File: src/rtl/snn_pkg.sv
// Shared types and arithmetic helpers for the time-multiplexed LIF dense layer.
//   state_t : controller FSM states
//   acc_w   : membrane/accumulator width derived from weight width and fan-in
//   sat_add : signed add clamped to a w-bit two's-complement range
package snn_pkg;

  typedef enum logic [1:0] {S_IDLE, S_ACCUM, S_FIRE, S_OUT} state_t;

  function automatic int acc_w(input int width, input int in_size);
    return width + $clog2(in_size + 1) + 2;
  endfunction

  // Operands are sign-extended to 64 bits, so the raw sum cannot overflow for
  // any realistic w; the clamp then maps it back into the w-bit range.
  function automatic longint sat_add(input longint a, input longint b, input int w);
    longint hi, lo, s;
    hi = (longint'(1) <<< (w - 1)) - 1;
    lo = -hi - 1;
    s  = a + b;
    if (s > hi) s = hi;
    else if (s < lo) s = lo;
    return s;
  endfunction

endpackage

File: src/rtl/snn_dense_layer_tm_if.sv
// Spike-vector handshake bundle for one dense layer.
//   in_valid/in_ready/in_spikes/layer_clear : upstream timestep channel
//   out_valid/out_ready/out_spikes          : downstream spike channel
//   layer_done                              : pulse on output handshake
// master = upstream/downstream side, slave = the layer itself.
interface snn_dense_layer_tm_if #(
  parameter int NEURON_NB = 4,
  parameter int IN_SIZE   = 4
);
  logic                 in_valid;
  logic                 in_ready;
  logic [IN_SIZE-1:0]   in_spikes;
  logic                 layer_clear;
  logic                 out_valid;
  logic                 out_ready;
  logic [NEURON_NB-1:0] out_spikes;
  logic                 layer_done;

  modport master (
    output in_valid, in_spikes, layer_clear, out_ready,
    input  in_ready, out_valid, out_spikes, layer_done
  );

  modport slave (
    input  in_valid, in_spikes, layer_clear, out_ready,
    output in_ready, out_valid, out_spikes, layer_done
  );
endinterface

File: src/rtl/snn_lif_unit.sv
// One leaky integrate-and-fire neuron: accumulator, persistent membrane, fire.
//   load   : start of timestep, acc <= sat(leak(v') + bias), v' = 0 if clear
//   clear  : zero the membrane
//   add_en : acc <= sat(acc + weight) (current input spiked)
//   fire   : compare against THRESH, register spike, update membrane
//   spike  : registered fire decision, held until the next fire
module snn_lif_unit
  import snn_pkg::*;
#(
  parameter int WIDTH      = 4,
  parameter int ACC_W      = 9,
  parameter int THRESH     = 8,
  parameter int LEAK_SHIFT = 0,
  parameter int RESET_MODE = 0
) (
  input  logic                    clk,
  input  logic                    rst,
  input  logic                    load,
  input  logic                    clear,
  input  logic                    add_en,
  input  logic signed [WIDTH-1:0] weight,
  input  logic signed [WIDTH-1:0] bias,
  input  logic                    fire,
  output logic                    spike
);

  localparam logic signed [ACC_W-1:0] TH = ACC_W'(THRESH);

  logic signed [ACC_W-1:0] acc, v, v_src, v_lk;
  logic                    fires;

  // v - (v >>> s) lies between 0 and v, so the leak step itself never
  // overflows; only the bias add needs clamping.
  always_comb begin
    v_src = clear ? '0 : v;
    v_lk  = (LEAK_SHIFT == 0) ? v_src : v_src - (v_src >>> LEAK_SHIFT);
    fires = (acc >= TH);
  end

  always_ff @(posedge clk or posedge rst) begin
    if (rst) begin
      acc   <= '0;
      v     <= '0;
      spike <= 1'b0;
    end else begin
      if (load)
        acc <= ACC_W'(sat_add(longint'(v_lk), longint'(bias), ACC_W));
      else if (add_en)
        acc <= ACC_W'(sat_add(longint'(acc), longint'(weight), ACC_W));

      if (clear)
        v <= '0;
      else if (fire) begin
        spike <= fires;
        // acc >= TH > 0 when firing, so acc - TH stays in range
        v <= fires ? ((RESET_MODE != 0) ? acc - TH : '0) : acc;
      end
    end
  end

endmodule

File: src/rtl/snn_dense_layer_tm.sv
// Time-multiplexed binary-spike dense layer of NEURON_NB LIF neurons.
// Each timestep: bias/leak load (IDLE accept), IN_SIZE serial accumulate
// cycles, one fire cycle, then the spike vector is held on the output
// channel until accepted.
//   clk, reset : clock, asynchronous active-high reset
//   bus        : handshake bundle (slave side)
//   weights    : neuron n, input i at [(n*IN_SIZE+i)*WIDTH +: WIDTH], signed
//   biases     : neuron n at [n*WIDTH +: WIDTH], signed
module snn_dense_layer_tm
  import snn_pkg::*;
#(
  parameter int NEURON_NB  = 4,
  parameter int IN_SIZE    = 4,
  parameter int WIDTH      = 4,
  parameter int THRESH     = 8,
  parameter int LEAK_SHIFT = 0,
  parameter int RESET_MODE = 0,
  parameter int ACC_W      = acc_w(WIDTH, IN_SIZE)
) (
  input logic                                clk,
  input logic                                reset,
  snn_dense_layer_tm_if.slave                bus,
  input logic [NEURON_NB*IN_SIZE*WIDTH-1:0]  weights,
  input logic [NEURON_NB*WIDTH-1:0]          biases
);

  localparam int IDX_W = (IN_SIZE > 1) ? $clog2(IN_SIZE) : 1;

  state_t               state, state_nx;
  logic [IDX_W-1:0]     idx;
  logic [IN_SIZE-1:0]   spk_lat;
  logic [NEURON_NB-1:0] spk_vec;
  logic                 accept, last_idx, clear, add_en, fire;

  assign accept   = (state == S_IDLE) && bus.in_valid;
  assign clear    = (state == S_IDLE) && bus.layer_clear;
  assign last_idx = (idx == IDX_W'(IN_SIZE - 1));
  assign add_en   = (state == S_ACCUM) && spk_lat[idx];
  assign fire     = (state == S_FIRE);

  assign bus.in_ready   = (state == S_IDLE);
  assign bus.out_valid  = (state == S_OUT);
  assign bus.layer_done = (state == S_OUT) && bus.out_ready;
  assign bus.out_spikes = spk_vec;

  always_ff @(posedge clk or posedge reset) begin
    if (reset) begin
      state   <= S_IDLE;
      idx     <= '0;
      spk_lat <= '0;
    end else begin
      state <= state_nx;
      if (accept) begin
        spk_lat <= bus.in_spikes;
        idx     <= '0;
      end else if (state == S_ACCUM) begin
        idx <= last_idx ? '0 : idx + IDX_W'(1);
      end
    end
  end

  // ACCUM always runs IN_SIZE cycles regardless of spike density, so the
  // timestep period is fixed.
  always_comb begin
    state_nx = state;
    case (state)
      S_IDLE:  if (bus.in_valid)  state_nx = S_ACCUM;
      S_ACCUM: if (last_idx)      state_nx = S_FIRE;
      S_FIRE:                     state_nx = S_OUT;
      S_OUT:   if (bus.out_ready) state_nx = S_IDLE;
      default:                    state_nx = S_IDLE;
    endcase
  end

  for (genvar n = 0; n < NEURON_NB; n++) begin : g_lane
    logic [IN_SIZE-1:0][WIDTH-1:0] w_row;
    assign w_row = weights[n*IN_SIZE*WIDTH +: IN_SIZE*WIDTH];

    snn_lif_unit #(
      .WIDTH(WIDTH), .ACC_W(ACC_W), .THRESH(THRESH),
      .LEAK_SHIFT(LEAK_SHIFT), .RESET_MODE(RESET_MODE)
    ) u_lif (
      .clk(clk), .rst(reset), .load(accept), .clear(clear), .add_en(add_en),
      .weight(w_row[idx]), .bias(biases[n*WIDTH +: WIDTH]),
      .fire(fire), .spike(spk_vec[n])
    );
  end

endmodule

File: src/flat_wrapper.sv
// flat-port wrapper written by rule: the top's interface ports become plain ports
module snn_dense_layer_tm_flat import snn_pkg::*;
#(
  parameter int NEURON_NB  = 4,
  parameter int IN_SIZE    = 4,
  parameter int WIDTH      = 4,
  parameter int THRESH     = 8,
  parameter int LEAK_SHIFT = 0,
  parameter int RESET_MODE = 0,
  parameter int ACC_W      = acc_w(WIDTH, IN_SIZE)
)
  (clk, reset, weights, biases, bus_in_valid, bus_in_spikes, bus_layer_clear, bus_out_ready, bus_in_ready, bus_out_valid, bus_out_spikes, bus_layer_done);
  snn_dense_layer_tm_if #(.NEURON_NB(NEURON_NB), .IN_SIZE(IN_SIZE)) bus_i ();
  input logic clk;
  input logic reset;
  input logic [NEURON_NB*IN_SIZE*WIDTH-1:0] weights;
  input logic [NEURON_NB*WIDTH-1:0] biases;
  input wire logic [$bits(bus_i.in_valid)-1:0] bus_in_valid;
  input wire logic [$bits(bus_i.in_spikes)-1:0] bus_in_spikes;
  input wire logic [$bits(bus_i.layer_clear)-1:0] bus_layer_clear;
  input wire logic [$bits(bus_i.out_ready)-1:0] bus_out_ready;
  output wire logic [$bits(bus_i.in_ready)-1:0] bus_in_ready;
  output wire logic [$bits(bus_i.out_valid)-1:0] bus_out_valid;
  output wire logic [$bits(bus_i.out_spikes)-1:0] bus_out_spikes;
  output wire logic [$bits(bus_i.layer_done)-1:0] bus_layer_done;
  assign bus_i.in_valid = bus_in_valid;
  assign bus_i.in_spikes = bus_in_spikes;
  assign bus_i.layer_clear = bus_layer_clear;
  assign bus_i.out_ready = bus_out_ready;
  assign bus_in_ready = bus_i.in_ready;
  assign bus_out_valid = bus_i.out_valid;
  assign bus_out_spikes = bus_i.out_spikes;
  assign bus_layer_done = bus_i.layer_done;
  snn_dense_layer_tm #(.NEURON_NB(NEURON_NB), .IN_SIZE(IN_SIZE), .WIDTH(WIDTH), .THRESH(THRESH), .LEAK_SHIFT(LEAK_SHIFT), .RESET_MODE(RESET_MODE), .ACC_W(ACC_W)) u_core (.clk(clk), .reset(reset), .bus(bus_i), .weights(weights), .biases(biases));
endmodule
File: config.mk
export PLATFORM = asap7
export DESIGN_NAME = snn_dense_layer_tm_flat
export DESIGN_NICKNAME = d
export VERILOG_FILES = /design/src/rtl/snn_pkg.sv /design/src/rtl/snn_dense_layer_tm_if.sv /design/src/rtl/snn_lif_unit.sv /design/src/rtl/snn_dense_layer_tm.sv /design/src/flat_wrapper.sv
export SDC_FILE = /design/constraint.sdc
export NUM_CORES = 1
export LEC_CHECK = 0
export BUFFER_PORTS_ARGS = -buffer_cell BUFx3_ASAP7_75t_R
export CORE_MARGIN = 1.2
export CORE_UTILIZATION = 45
export CORNER = BC
export DETAILED_ROUTE_END_ITERATION = 6
export GPL_TIMING_DRIVEN = 0
export HOLD_SLACK_MARGIN = 12.0
export PLACE_DENSITY_LB_ADDON = 0.05
export SYNTH_ARGS = -nofsm -noshare
export SYNTH_HDL_FRONTEND = slang
export SYNTH_SLANG_ARGS = --single-unit
File: constraint.sdc
# times in ps, capacitances in fF
create_clock -name clk -period 1430 [get_ports clk]
set_input_delay 71.5 -clock clk [delete_from_list [all_inputs] [get_ports clk]]
set_output_delay 71.5 -clock clk [all_outputs]
set_load 1 [all_outputs]
==> key figures, run 1 <==
Detailed routing
  • M3 Routed Length: 1.459 mm
  • Post-route antenna net violation count: 0
  • DRT Pass-1 Iters: 4
  • M4 wire length: 285 um
  • Top sig layer: M5
  • DRT Wirelength: 3.017 mm
  • First-iteration detailed-routing DRC count: 240
  • Number of vias after detailed routing: 9497
  • DRC viols: 0
  • Vias per std cell: 7.460
  • Post-route M2 wirelength: 1.217 mm
  • DR WL/cell: 2.370 um

Yosys
  • Post-synthesis cell count: 960
  • Ranking of synthesized cells by area: DFFASRHQNx1_ASAP7_75t_R 27%, AO21x1_ASAP7_75t_R 8.5%, XNOR2x2_ASAP7_75t_R 7.7%, INVx1_ASAP7_75t_R 4.5%, BUFx2_ASAP7_75t_R 4.4%
  • Xor and xnor fraction of the mapped netlist area: 8.391%
  • Average instance area after synthesis: 0.1234 sq um
  • Share of synthesized area occupied by flip-flops and latches: 26.87%
  • Synthesized-area fraction occupied by and/or/nand/nor cells: 20.74%
  • Post-synthesis adder-cell area fraction: 4.675%
  • Biggest area consumer among synthesized cells: DFFASRHQNx1_ASAP7_75t_R
  • Post-synth ARST share: 100.0%
  • Share of the synthesized area in compound gates (AO/OA/AOI/OAI): 29.60%
  • Number of storage elements in the synthesis netlist: 84
  • Post-synth top flop: DFFASRHQNx1_ASAP7_75t_R
  • Netlist cell types: 43
  • Combinational family with the most area after synthesis: compound AO/OA/AOI/OAI gates
  • Synthesis Warnings: 1
  • Share of the synthesized area in the top cell type: 26.87%
  • Combined area of all synthesized cells: 118.5 sq um

Setup path
  • Number of cells traversed by the worst register-to-register path: 19
  • CP required: 1466 ps
  • Biggest cell delay along the critical path: 82 ps
  • Critical path start-end classification: register to register
  • Signal arrival time at the worst endpoint: 617 ps
  • Type of element launching the critical path: register
  • Setup crit end kind: register
  • Largest fanout on the critical path: 10
  • Critical-path cell list: BUFx2 -> AND3x1 -> BUFx2 -> BUFx2 -> OR2x2 -> FAx1 -> OA22x2 -> AO22x1 -> OA211x2 -> OR3x1 -> AO21x1 -> AO22x1 -> AO22x1 -> FAx1 -> NAND2x1 -> AO21x1 -> AND2x2 -> AO21x1 -> AO32x1
  • Critical-path cell with the highest stage delay: FAx1_ASAP7_75t_R

Clocking
  • TritonCTS clock tree: built
  • Clock latency at the later pin of the worst-skew pair: 50 ps
  • CTS HTree Levels: 3
  • Post-cts resize count: 0
  • Clock-pin slew on the worst setup and hold paths: 20 ps
  • Clock buffer depth: 2
  • Cell chosen for the clock root: BUFx4_ASAP7_75t_R
  • TritonCTS sink count: 84
  • Number of CTS-inserted buffers: 9
  • Hold buffers post-CTS: 0
  • Post-CTS Repair Setup Buffers: 0

Global routing
  • Final global-route overflow total: 0
  • Number of global-route vias before repair: 8385
  • Total routing resource utilization after global routing: 10.51%
  • First-pass GRT wire length: 4.598 mm
  • Largest net degree at the start of global routing: 36

Cells and area
  • Number of fill cells: 1495
  • Antenna cell count: 0
  • Highest-count cells in the layout ignoring fill and taps: 121 x INVx1_ASAP7_75t_R, 115 x AO21x1_ASAP7_75t_R, 96 x BUFx3_ASAP7_75t_R
  • Syn-to-layout area delta: 14.92%
  • Layout net count: 1261
  • Most common library cell in the layout ignoring fill and taps: INVx1_ASAP7_75t_R
  • Fraction of final layout cells with drive strength greater than 1: 36.19%
  • Finished Cell Area: 136.2 sq um
  • Number of cells in the finished layout apart from fillers: 1273

Timing
  • Slew at the pin closest to its max-slew limit: 122.9 ps
  • Min Tclk post-route: 581.2 ps
  • Largest clock skew in the final design: 3.921 ps
  • Worst hold slack: 33.28 ps
  • Max frequency: 1721 MHz
  • Number of failing hold endpoints at the final stage: 0
  • Finish-stage setup viols: 0
  • Relative slew slack: 61.59%
  • Period utilization: 40.64%
  • Setup_tns: 0 ps
  • Unrepaired setup endpoints after global routing: false
  • Fin. max-slew vios: 0

Power
  • Maximum vdd ir drop: 1.870 mV
  • PD cells: 7890 mW/mm^2
  • Cell leakage power: 77.55 nW

Min path
  • Worst min-delay path class: primary input to register
  • Hold Path Stages: 2

Placed design
  • Placed cell count: 1257
  • Total placed instance area: 134.5 sq um
  • Final HPWL from detailed placement: 2.338 mm
  • Last weighted congestion value of the routability-driven placer: 0.5660
  • Buffers on Ports: 94

Job
  • Max-cap violations: 0

Floorplanning
  • Number of cell rows: 59
  • Chip height: 18.63 um
  • Number of top-level design ports: 96
  • Starting utilization of the core area: 46.07%
  • Floorplan core area: 257.2 sq um
  • Chip Width: 18.63 um
  • Full die area: 347.0 sq um

Run status
  • Outcome: complete, no violations
layer usage:
metal  track usage, %  up-vias
M3              21.01      534
M2              25.67     5348
M6                  0        0
M1                  -     3569
M4              2.735       46
M7                  0        -
M5              1.863        0
where the power goes:
part	leakage, nW	switching (W)	internal, W
registers	9.59	0.0000370	0.000147
clock network	1.36	0.0000338	0.0000250
logic	66.6	0.000410	0.000422
sequential cells by signal, indices dropped and copies added, names as in the netlist:
| name | flops |
|---|---|
| u_core.state | 2 |
| u_core.g_lane.u_lif.spike | 4 |
| u_core.g_lane.u_lif.v | 36 |
| u_core.spk_lat | 4 |
| u_core.g_lane.u_lif.acc | 36 |
| u_core.idx | 2 |
logic make-up after synthesis:
group           after synthesis
compound gates              315
simple gates                266
buf+inv                     202
flops                        84
xor+xnor                     62
fa+ha+maj                    30
other cells                   1
area by class of cell:
cell class	instances	area (sq um)	area share [%]
Clock inverter	5	0.4082	0.2998
Multi-Input combinational cell	673	75.15	55.18
Tie cell	84	3.674	2.698
Timing Repair Buffer	96	8.865	6.509
Inverter	126	5.584	4.100
Tap cell	118	3.441	2.526
Clock buffer	11	1.327	0.9742
Buffer	76	5.905	4.336
Sequential cell	84	31.84	23.38
cell usage after synthesis, types with 2 or more instances:
library cell / count
INVx1_ASAP7_75t_R: 122
AO21x1_ASAP7_75t_R: 115
DFFASRHQNx1_ASAP7_75t_R: 84
BUFx2_ASAP7_75t_R: 71
XNOR2x2_ASAP7_75t_R: 57
NAND2x1_ASAP7_75t_R: 53
OA21x2_ASAP7_75t_R: 41
AND3x1_ASAP7_75t_R: 38
OA211x2_ASAP7_75t_R: 36
NOR2x1_ASAP7_75t_R: 35
AND2x2_ASAP7_75t_R: 32
OAI21x1_ASAP7_75t_R: 32
OAI22x1_ASAP7_75t_R: 30
OR2x2_ASAP7_75t_R: 30
FAx1_ASAP7_75t_R: 22
OR3x1_ASAP7_75t_R: 22
AND4x1_ASAP7_75t_R: 21
OR4x1_ASAP7_75t_R: 17
AOI21x1_ASAP7_75t_R: 14
AO22x1_ASAP7_75t_R: 10
AO32x1_ASAP7_75t_R: 10
AO221x1_ASAP7_75t_R: 9
AND5x1_ASAP7_75t_R: 8
MAJx2_ASAP7_75t_R: 8
OA22x2_ASAP7_75t_R: 7
XOR2x2_ASAP7_75t_R: 5
INVx2_ASAP7_75t_R: 4
AO31x2_ASAP7_75t_R: 3
AOI22x1_ASAP7_75t_R: 3
NAND3x1_ASAP7_75t_R: 3
OR5x1_ASAP7_75t_R: 3
BUFx3_ASAP7_75t_R: 2
BUFx6f_ASAP7_75t_R: 2
NOR3x1_ASAP7_75t_R: 2
metrics by stage:
step	utilization (%)	setup WS (ps)	total power (W)
5_1_grt	52.95	826.9	0.001116
6_report	52.95	848.8	0.001075
3_3_place_gp	52.02	832.1	0.001014
4_1_cts	52.95	853.4	0.001075
2_1_floorplan	-	899.7	0.0009197
3_5_place_dp	52.28	829.0	0.001016
worst max-delay path: cells and delay by family (launching register included):
kind	cells	cell delay (ps)
AO/OA/AOI/OAI	9	181
adder cells (fa/ha/maj)	2	112
buffers and inverters	3	91
flip-flops	1	41
AND/OR/NAND/NOR	5	138
worst paths after layout:
kind | start | endpoint | slack, ps
max | u_core.state[0] | u_core.g_lane[2].u_lif.acc[0] | 849
min | bus_in_spikes[2] | u_core.spk_lat[2] | 33
max reg2reg | u_core.state[0] | u_core.g_lane[2].u_lif.acc[0] | 849
min reg2reg | u_core.g_lane[2].u_lif.v[8] | u_core.g_lane[2].u_lif.v[8] | 39
max in group asynchronous | reset | u_core.g_lane[3].u_lif.acc[8] | 1294
min in group asynchronous | reset | u_core.g_lane[0].u_lif.spike | 45
Power figures use the tool's default switching activity.
==> run 2: changes to the inputs <==
Clock period 1430 ps to 510 ps, I/O delays scaled along.
==> run 2 against run 1 <==
Effect of this change:
- critical path depth unchanged
- combinational power grew to 2.9 times the previous value
- first-iteration DRC count grew 41%
- wire length up 0.86%
- cell area increased by 2.4%
- critical endpoint is now u_core.g_lane[1].u_lif.acc[7]
==> key figures, run 2 (synthesis results as in run 1) <==
Run status
  • Outcome: complete, no violations

Placed design
  • Placed cell count: 1257 (unchanged)
  • Buffers on Ports: 94 (unchanged)
  • Total placed instance area: 134.5 sq um (about the same)
  • Last weighted congestion value of the routability-driven placer: 0.5811 (+2.7%)
  • Final HPWL from detailed placement: 2.348 mm (+0.41%)

Setup path
  • Launching element of the worst setup path: u_core.idx[1]
  • R2r startpoint: u_core.idx[1]
  • Critical path start-end classification: register to register
  • Signal arrival time at the worst endpoint: 535 ps (-83 ps)
  • Type of element launching the critical path: register
  • Setup crit end kind: register
  • Largest fanout on the critical path: 19 (+9)
  • Worst reg2reg setup slack: 12 ps (-837 ps)
  • CP required: 547 ps (-920 ps)
  • Number of cells traversed by the worst register-to-register path: 19 (unchanged)
  • Endpoint of the worst-slack reg-to-reg timing path: u_core.g_lane[1].u_lif.acc[7]

Min path
  • Worst min-delay path class: primary input to async pin

Detailed routing
  • DR WL/cell: 2.328 um (-1.8%)
  • Post-route antenna net violation count: 0 (unchanged)
  • DRC viols: 0 (unchanged)
  • Number of vias after detailed routing: 9630 (+1.4%)
  • First-iteration detailed-routing DRC count: 338 (+41%)
  • Vias per std cell: 7.368 (-1.2%)
  • DRT Pass-1 Iters: 5 (+1)
  • DRT Wirelength: 3.043 mm (+0.86%)

Power
  • Cell leakage power: 80.42 nW (+3.7%)
  • PD cells: 22230 mW/mm^2 (+180%)
  • Maximum vdd ir drop: 5.905 mV (+220%)

Clocking
  • TritonCTS sink count: 84 (unchanged)
  • Cell chosen for the clock root: BUFx4_ASAP7_75t_R
  • Clock-pin slew on the worst setup and hold paths: 20 ps (about the same)
  • CTS HTree Levels: 3 (unchanged)
  • TritonCTS clock tree: built
  • Number of CTS-inserted buffers: 9 (unchanged)
  • Clock buffer depth: 2 (unchanged)
  • Clock latency at the later pin of the worst-skew pair: 50 ps (about the same)

Cells and area
  • Biggest registers after layout: u_core.g_lane.u_lif.acc x36, u_core.g_lane.u_lif.v x36
  • Most common library cell in the layout ignoring fill and taps: INVx1_ASAP7_75t_R
  • Antenna cell count: 0 (unchanged)
  • Number of cells in the finished layout apart from fillers: 1307 (+2.7%)
  • Syn-to-layout area delta: 17.63%
  • Fraction of final layout cells with drive strength greater than 1: 38.02% (+1.8 points)
  • Layout net count: 1295 (+2.7%)
  • Final core utilization: 54.20% (+1.2 points)
  • Highest-count cells in the layout ignoring fill and taps: 121 x INVx1_ASAP7_75t_R, 115 x AO21x1_ASAP7_75t_R, 114 x BUFx3_ASAP7_75t_R
  • Finished Cell Area: 139.4 sq um (+2.4%)

Timing
  • Min Tclk post-route: 498.1 ps (-83.08 ps)
  • Unrepaired setup endpoints after global routing: false
  • Relative slew slack: 74.59% (+13 points)
  • Largest clock skew in the final design: 3.908 ps (-0.01263 ps)
  • Slew at the pin closest to its max-slew limit: 81.31 ps (-41.61 ps)
  • Max frequency: 2008 MHz (+17%)
  • Period utilization: 97.66% (+57 points)
  • Number of failing hold endpoints at the final stage: 0 (unchanged)
  • Finish-stage setup viols: 0 (unchanged)
  • Fin. max-slew vios: 0 (unchanged)

Global routing
  • Largest net degree at the start of global routing: 43 (+19%)
  • Number of global-route vias before repair: 8631 (+2.9%)
  • First-pass GRT wire length: 4.712 mm (+2.5%)
  • Final global-route overflow total: 0 (unchanged)
  • Total routing resource utilization after global routing: 10.70% (+0.19 points)

Floorplanning
  • Chip height: 18.63 um (unchanged)
  • Full die area: 347.0 sq um (unchanged)
  • Number of cell rows: 59 (unchanged)
  • Chip Width: 18.63 um (unchanged)
  • Floorplan core area: 257.2 sq um (unchanged)
  • Starting utilization of the core area: 46.07% (unchanged)
  • Number of top-level design ports: 96 (unchanged)

Job
  • Max-cap violations: 0 (unchanged)
==> run 2: changes by cell type in the layout (fill, tap and decap cells not counted) <==
cell | previous run | this run
BUFx6f_ASAP7_75t_R | 2 | 4
BUFx12_ASAP7_75t_R | 1 | 2
INVx5_ASAP7_75t_R | 1 | 0
INVx3_ASAP7_75t_R | 3 | 1
BUFx8_ASAP7_75t_R | 1 | 2
BUFx2_ASAP7_75t_R | 71 | 84
BUFx3_ASAP7_75t_R | 96 | 114
BUFx4f_ASAP7_75t_R | 0 | 2
==> run 2: worst max path at each step <==
stage,endpoint,cells past startpoint
final,u_core.g_lane[1].u_lif.acc[7],19
after global routing,u_core.g_lane[0].u_lif.acc[2],19
after CTS,u_core.g_lane[1].u_lif.acc[7],20
after detailed placement,u_core.g_lane[2].u_lif.acc[0],19
after global placement,u_core.g_lane[1].u_lif.acc[7],20
after floorplan,u_core.g_lane[2].u_lif.acc[0],19
==> run 2: stage by stage <==
stage / total power, W / hold slack [ps] / setup TNS, ps / setup slack (ps)
after global routing: 0.003217 / 13.24 / 0 / 0.7835
after global placement: 0.002845 / 37.97 / -409.6 / -50.75
after detailed placement: 0.002848 / 37.54 / -416.4 / -49.26
final: 0.003099 / 13.27 / 0 / 11.91
after floorplan: 0.002579 / 30.38 / 0 / 1.059
after CTS: 0.003093 / 12.27 / -1.854 / -1.854
==> run 2: cell type report <==
cell class                 instances  area (sq um)
buffer                            74         5.963
clock buffer                      14         1.808
clock inverter                     2        0.1604
fill                            1546         117.8
inverter                         126         5.584
multi-input combinational        673         75.15
sequential                        84         31.84
tap                              118         3.441
tie                               84         3.674
timing repair buffer             132         11.78
==> run 2: report_power, final <==
group	internal (W)	total (W)	switching (W)
clock	0.0000907	0.000181	0.0000900
sequential	0.000413	0.000517	0.000104
combinational	0.00124	0.00240	0.00116
total	0.00174	0.00310	0.00136
==> run 2: worst max-delay path, stage by stage (launching register included) <==
cell	delay (ps)
DFFASRHQNx1_ASAP7_75t_R	45
BUFx6f_ASAP7_75t_R	18
BUFx12f_ASAP7_75t_R	16
BUFx3_ASAP7_75t_R	26
BUFx3_ASAP7_75t_R	30
AND2x2_ASAP7_75t_R	20
AO21x1_ASAP7_75t_R	15
OA21x2_ASAP7_75t_R	20
FAx1_ASAP7_75t_R	24
FAx1_ASAP7_75t_R	34
FAx1_ASAP7_75t_R	28
AND4x1_ASAP7_75t_R	27
NOR2x1_ASAP7_75t_R	10
OA21x2_ASAP7_75t_R	21
FAx1_ASAP7_75t_R	42
OAI21x1_ASAP7_75t_R	16
AO21x1_ASAP7_75t_R	14
AND2x2_ASAP7_75t_R	15
AND5x1_ASAP7_75t_R	30
AO222x2_ASAP7_75t_R	18
==> run 2: routing by layer <==
layer,up-vias,GRT usage [%],wire length (um)
M7,-,0,0
M6,0,0,0
M5,0,2.026,57
M4,40,2.285,300
M3,546,21.42,1466
M2,5409,26.47,1219
M1,3635,-,-
==> run 2: repair_timing <==
| item | 4_1_cts | 5_1_grt |
|---|---|---|
| endpoints found under the setup margin | 20 | 20 |
| setup buffers | 13 | 3 |
| hold buffers | 20 | 0 |
| hold endpoints to repair | 23 | 0 |
| pin swaps | 7 | 7 |
| gates resized for setup | 3 | 8 |
| gates cloned | 0 | 0 |
==> run 3: changes to the inputs <==
Settings changed: SYNTH_HIERARCHICAL from default to 1, SYNTH_MINIMUM_KEEP_SIZE from default to 0.
==> run 3 against run 2 <==
Effect of this change:
- via count up 6.2%
- global-route usage down 0.69 points
- synthesized cell count up 9.6%
- non-clock buffer count down 30
- sequential share of layout area down 1.8 points
- critical endpoint is now u_core/g_lane[1].u_lif/acc[6]
- largest power group unchanged
==> key figures, run 3 <==
Cells and area
  • Antenna cell count: 0 (unchanged)
  • Biggest registers after layout: u_core/g_lane.u_lif/acc x36, u_core/g_lane.u_lif/v x36
  • Final core utilization: 52.03% (-2.2 points)
  • Most common library cell in the layout ignoring fill and taps: INVx1_ASAP7_75t_R
  • Syn-to-layout area delta: 13.92%
  • Layout net count: 1363 (+5.3%)
  • Highest-count cells in the layout ignoring fill and taps: 119 x INVx1_ASAP7_75t_R, 100 x BUFx3_ASAP7_75t_R, 88 x NAND2x1_ASAP7_75t_R
  • Fraction of final layout cells with drive strength greater than 1: 39.79% (+1.8 points)

Setup path
  • Critical path start-end classification: register to register
  • CP required: 557 ps (+10 ps)
  • Signal arrival time at the worst endpoint: 540 ps (+5 ps)
  • Type of element launching the critical path: register
  • Largest fanout on the critical path: 10 (-9)
  • Worst reg2reg setup slack: 17 ps (+5 ps)
  • Setup crit end kind: register

Detailed routing
  • DRT Wirelength: 3.198 mm (+5.1%)
  • Number of vias after detailed routing: 10220 (+6.2%)
  • Top sig layer: M5
  • M3 Routed Length: 1.524 mm (+4.0%)
  • Post-route M2 wirelength: 1.359 mm (+11%)
  • Vias per std cell: 7.382 (+0.19%)
  • M4 wire length: 243 um (-19%)
  • First-iteration detailed-routing DRC count: 296 (-12%)
  • DRC viols: 0 (unchanged)
  • DRT Pass-1 Iters: 4 (-1)
  • DR WL/cell: 2.309 um (-0.82%)
  • Post-route antenna net violation count: 0 (unchanged)

Yosys
  • Post-synth ARST share: 100.0% (unchanged)
  • Post-synthesis cell count: 1052 (+9.6%)
  • Share of synthesized area occupied by flip-flops and latches: 23.94% (-2.9 points)
  • Average instance area after synthesis: 0.1264 sq um (+2.4%)
  • Leading cell type by number of instances after synthesis: INVx1_ASAP7_75t_R
  • Biggest area consumer among synthesized cells: DFFASRHQNx1_ASAP7_75t_R
  • Combined area of all synthesized cells: 133.0 sq um (+12%)
  • Netlist cell types: 45 (+4.7%)
  • Commonest cells post-synth: 119 x INVx1_ASAP7_75t_R, 88 x NAND2x1_ASAP7_75t_R, 84 x DFFASRHQNx1_ASAP7_75t_R, 75 x NOR2x1_ASAP7_75t_R, 65 x AO21x1_ASAP7_75t_R
  • Synthesis Warnings: 37 (+36)
  • Ranking of synthesized cells by area: DFFASRHQNx1_ASAP7_75t_R 24%, XNOR2x2_ASAP7_75t_R 7.2%, NAND2x1_ASAP7_75t_R 5.8%, NOR2x1_ASAP7_75t_R 4.9%, OA211x2_ASAP7_75t_R 4.6%
  • Number of storage elements in the synthesis netlist: 84 (unchanged)
  • Post-synth top flop: DFFASRHQNx1_ASAP7_75t_R
  • Share of the synthesized area in the top cell type: 23.94% (-2.9 points)

Floorplanning
  • Chip Width: 19.59 um (+5.2%)
  • Number of cell rows: 63 (+6.8%)
  • Number of top-level design ports: 96 (unchanged)
  • Floorplan core area: 291.2 sq um (+13%)
  • Chip height: 19.59 um (+5.2%)
  • Full die area: 383.8 sq um (+11%)
  • Starting utilization of the core area: 45.67% (-0.40 points)

Timing
  • Unrepaired setup endpoints after global routing: false
  • Largest clock skew in the final design: 3.818 ps (-0.09025 ps)
  • Min Tclk post-route: 493.1 ps (-5.009 ps)
  • Final setup slack of the worst path: 16.92 ps (+5.009 ps)
  • Slew at the pin closest to its max-slew limit: 128.2 ps (+46.91 ps)
  • Finish-stage setup viols: 0 (unchanged)
  • Period utilization: 96.68% (-0.98 points)
  • Relative slew slack: 59.93% (-15 points)
  • Max frequency: 2028 MHz (+1.0%)
  • Number of failing hold endpoints at the final stage: 0 (unchanged)
  • Fin. max-slew vios: 0 (unchanged)
  • Setup_tns: 0 ps (unchanged)

Placed design
  • Final HPWL from detailed placement: 2.522 mm (+7.4%)
  • Last weighted congestion value of the routability-driven placer: 0.6029 (+3.8%)
  • Buffers on Ports: 91 (-3.2%)
  • Place WS: 20.81 ps (+70.07 ps)

Clocking
  • Cell chosen for the clock root: BUFx4_ASAP7_75t_R
  • Clock latency at the later pin of the worst-skew pair: 50 ps (about the same)
  • Number of CTS-inserted buffers: 9 (unchanged)
  • CTS HTree Levels: 3 (unchanged)
  • Post-cts resize count: 0 (-3)
  • TritonCTS sink count: 84 (unchanged)
  • Clock buffer depth: 2 (unchanged)
  • TritonCTS clock tree: built
  • Clock-pin slew on the worst setup and hold paths: 22 ps (+2 ps)

Power
  • Relative contribution of combinational cells to total power: 79.0% (+1.5 points)
  • Maximum vdd ir drop: 5.651 mV (-4.3%)
  • Fraction of power consumed by sequential logic: 15.9% (-0.8 points)
  • Power Internal: 0.001859 W (+6.7%)
  • Cell leakage power: 89.08 nW (+11%)
  • Clock network fraction of design power: 5.1% (-0.7 points)
  • Switching component of the power: 0.001607 W (+19%)
  • PD cells: 22880 mW/mm^2 (+2.9%)
  • Switching share of power: 46.36% (+2.6 points)

Global routing
  • Total routing resource utilization after global routing: 10.00% (-0.69 points)
  • Number of global-route vias before repair: 9219 (+6.8%)
  • Largest net degree at the start of global routing: 20 (-53%)
  • First-pass GRT wire length: 4.904 mm (+4.1%)
  • Final global-route overflow total: 0 (unchanged)

Run status
  • Outcome: complete, no violations

Job
  • Max-cap violations: 0 (unchanged)

Min path
  • Worst min-delay path class: primary input to register
==> run 3: critical path, stage by stage (launching register included) <==
cell and delay, ps:
DFFASRHQNx1_ASAP7_75t_R 49, BUFx4f_ASAP7_75t_R 22, AND3x1_ASAP7_75t_R 44, BUFx6f_ASAP7_75t_R 25, BUFx4f_ASAP7_75t_R 21, NOR2x1_ASAP7_75t_R 14, FAx1_ASAP7_75t_R 32, INVx1_ASAP7_75t_R 14
AO21x1_ASAP7_75t_R 18, AO221x2_ASAP7_75t_R 30, AOI21x1_ASAP7_75t_R 14, FAx1_ASAP7_75t_R 78, OA21x2_ASAP7_75t_R 40, AND2x2_ASAP7_75t_R 18, OA211x2_ASAP7_75t_R 26, AO21x1_ASAP7_75t_R 17
OA22x2_ASAP7_75t_R 19
==> run 3: cells by family (layout without fill, tap and decap cells) <==
group | after synthesis | in the layout | synth area share [%]
flip-flops | 84 | 84 | 23.94
adder cells (fa/ha/maj) | 40 | 40 | 5.043
buffers and inverters | 201 | 329 | 10.02
AO/OA/AOI/OAI | 295 | 295 | 27.58
XOR/XNOR | 68 | 68 | 8.245
other | 5 | 84 | 0.1645
AND/OR/NAND/NOR | 359 | 359 | 25.00
==> run 3: through the flow <==
stage	hold slack [ps]	area (sq um)	cells	total power (W)
after detailed placement	41.08	148.1	1348	0.003264
after CTS	12.77	151.4	1384	0.003458
after floorplan	22.77	136.4	1131	0.002966
after global routing	13.26	151.5	1385	0.003596
final	16.15	151.5	1385	0.003466
after global placement	41.01	148.1	1348	0.003262
==> run 3: power groups by stage <==
stage | clock network [W] | logic, W | registers [W]
detailed placement | 0 | 0.00271 | 0.000558
CTS | 0.000180 | 0.00273 | 0.000550
global route | 0.000186 | 0.00285 | 0.000559
finish | 0.000177 | 0.00274 | 0.000551
global placement | 0 | 0.00270 | 0.000558
floorplan | 0 | 0.00243 | 0.000535
==> run 3: worst paths after layout <==
| path | depth (start not counted) | endpoint | from |
|---|---|---|---|
| worst max-delay path | 16 | u_core/g_lane[1].u_lif/acc[6] | u_core/state[1] |
| worst min-delay path | 5 | u_core/g_lane[0].u_lif/acc[5] | biases[2] |
| worst max register to register | 16 | u_core/g_lane[1].u_lif/acc[6] | u_core/state[1] |
| worst min register to register | 1 | u_core/g_lane[3].u_lif/v[0] | u_core/g_lane[3].u_lif/v[0] |
| max in group asynchronous | 3 | u_core/g_lane[3].u_lif/v[3] | reset |
| min in group asynchronous | 5 | u_core/idx[0] | reset |
==> run 3: cell type report <==
type,instances,area [sq um]
Buffer,64,6.882
Inverter,137,6.444
Multi-Input combinational cell,762,87.60
Sequential cell,84,31.84
Clock inverter,2,0.1750
Timing Repair Buffer,112,9.506
Tie cell,84,3.674
Clock buffer,14,1.706
Fill cell,1689,139.7
Tap cell,126,3.674
==> run 3: per-layer routing <==
metal | track usage (%) | vias up
M1 | - | 3873
M4 | 2.067 | 68
M5 | 2.187 | 0
M7 | 0 | -
M2 | 24.95 | 5751
M6 | 0 | 0
M3 | 19.58 | 532
==> run 3: timing repair <==
item                       4_1_cts  5_1_grt
setup endpoints to repair        0        1
hold endpoints to repair        86        0
hold buffers                    20        0
setup buffers                    0        1
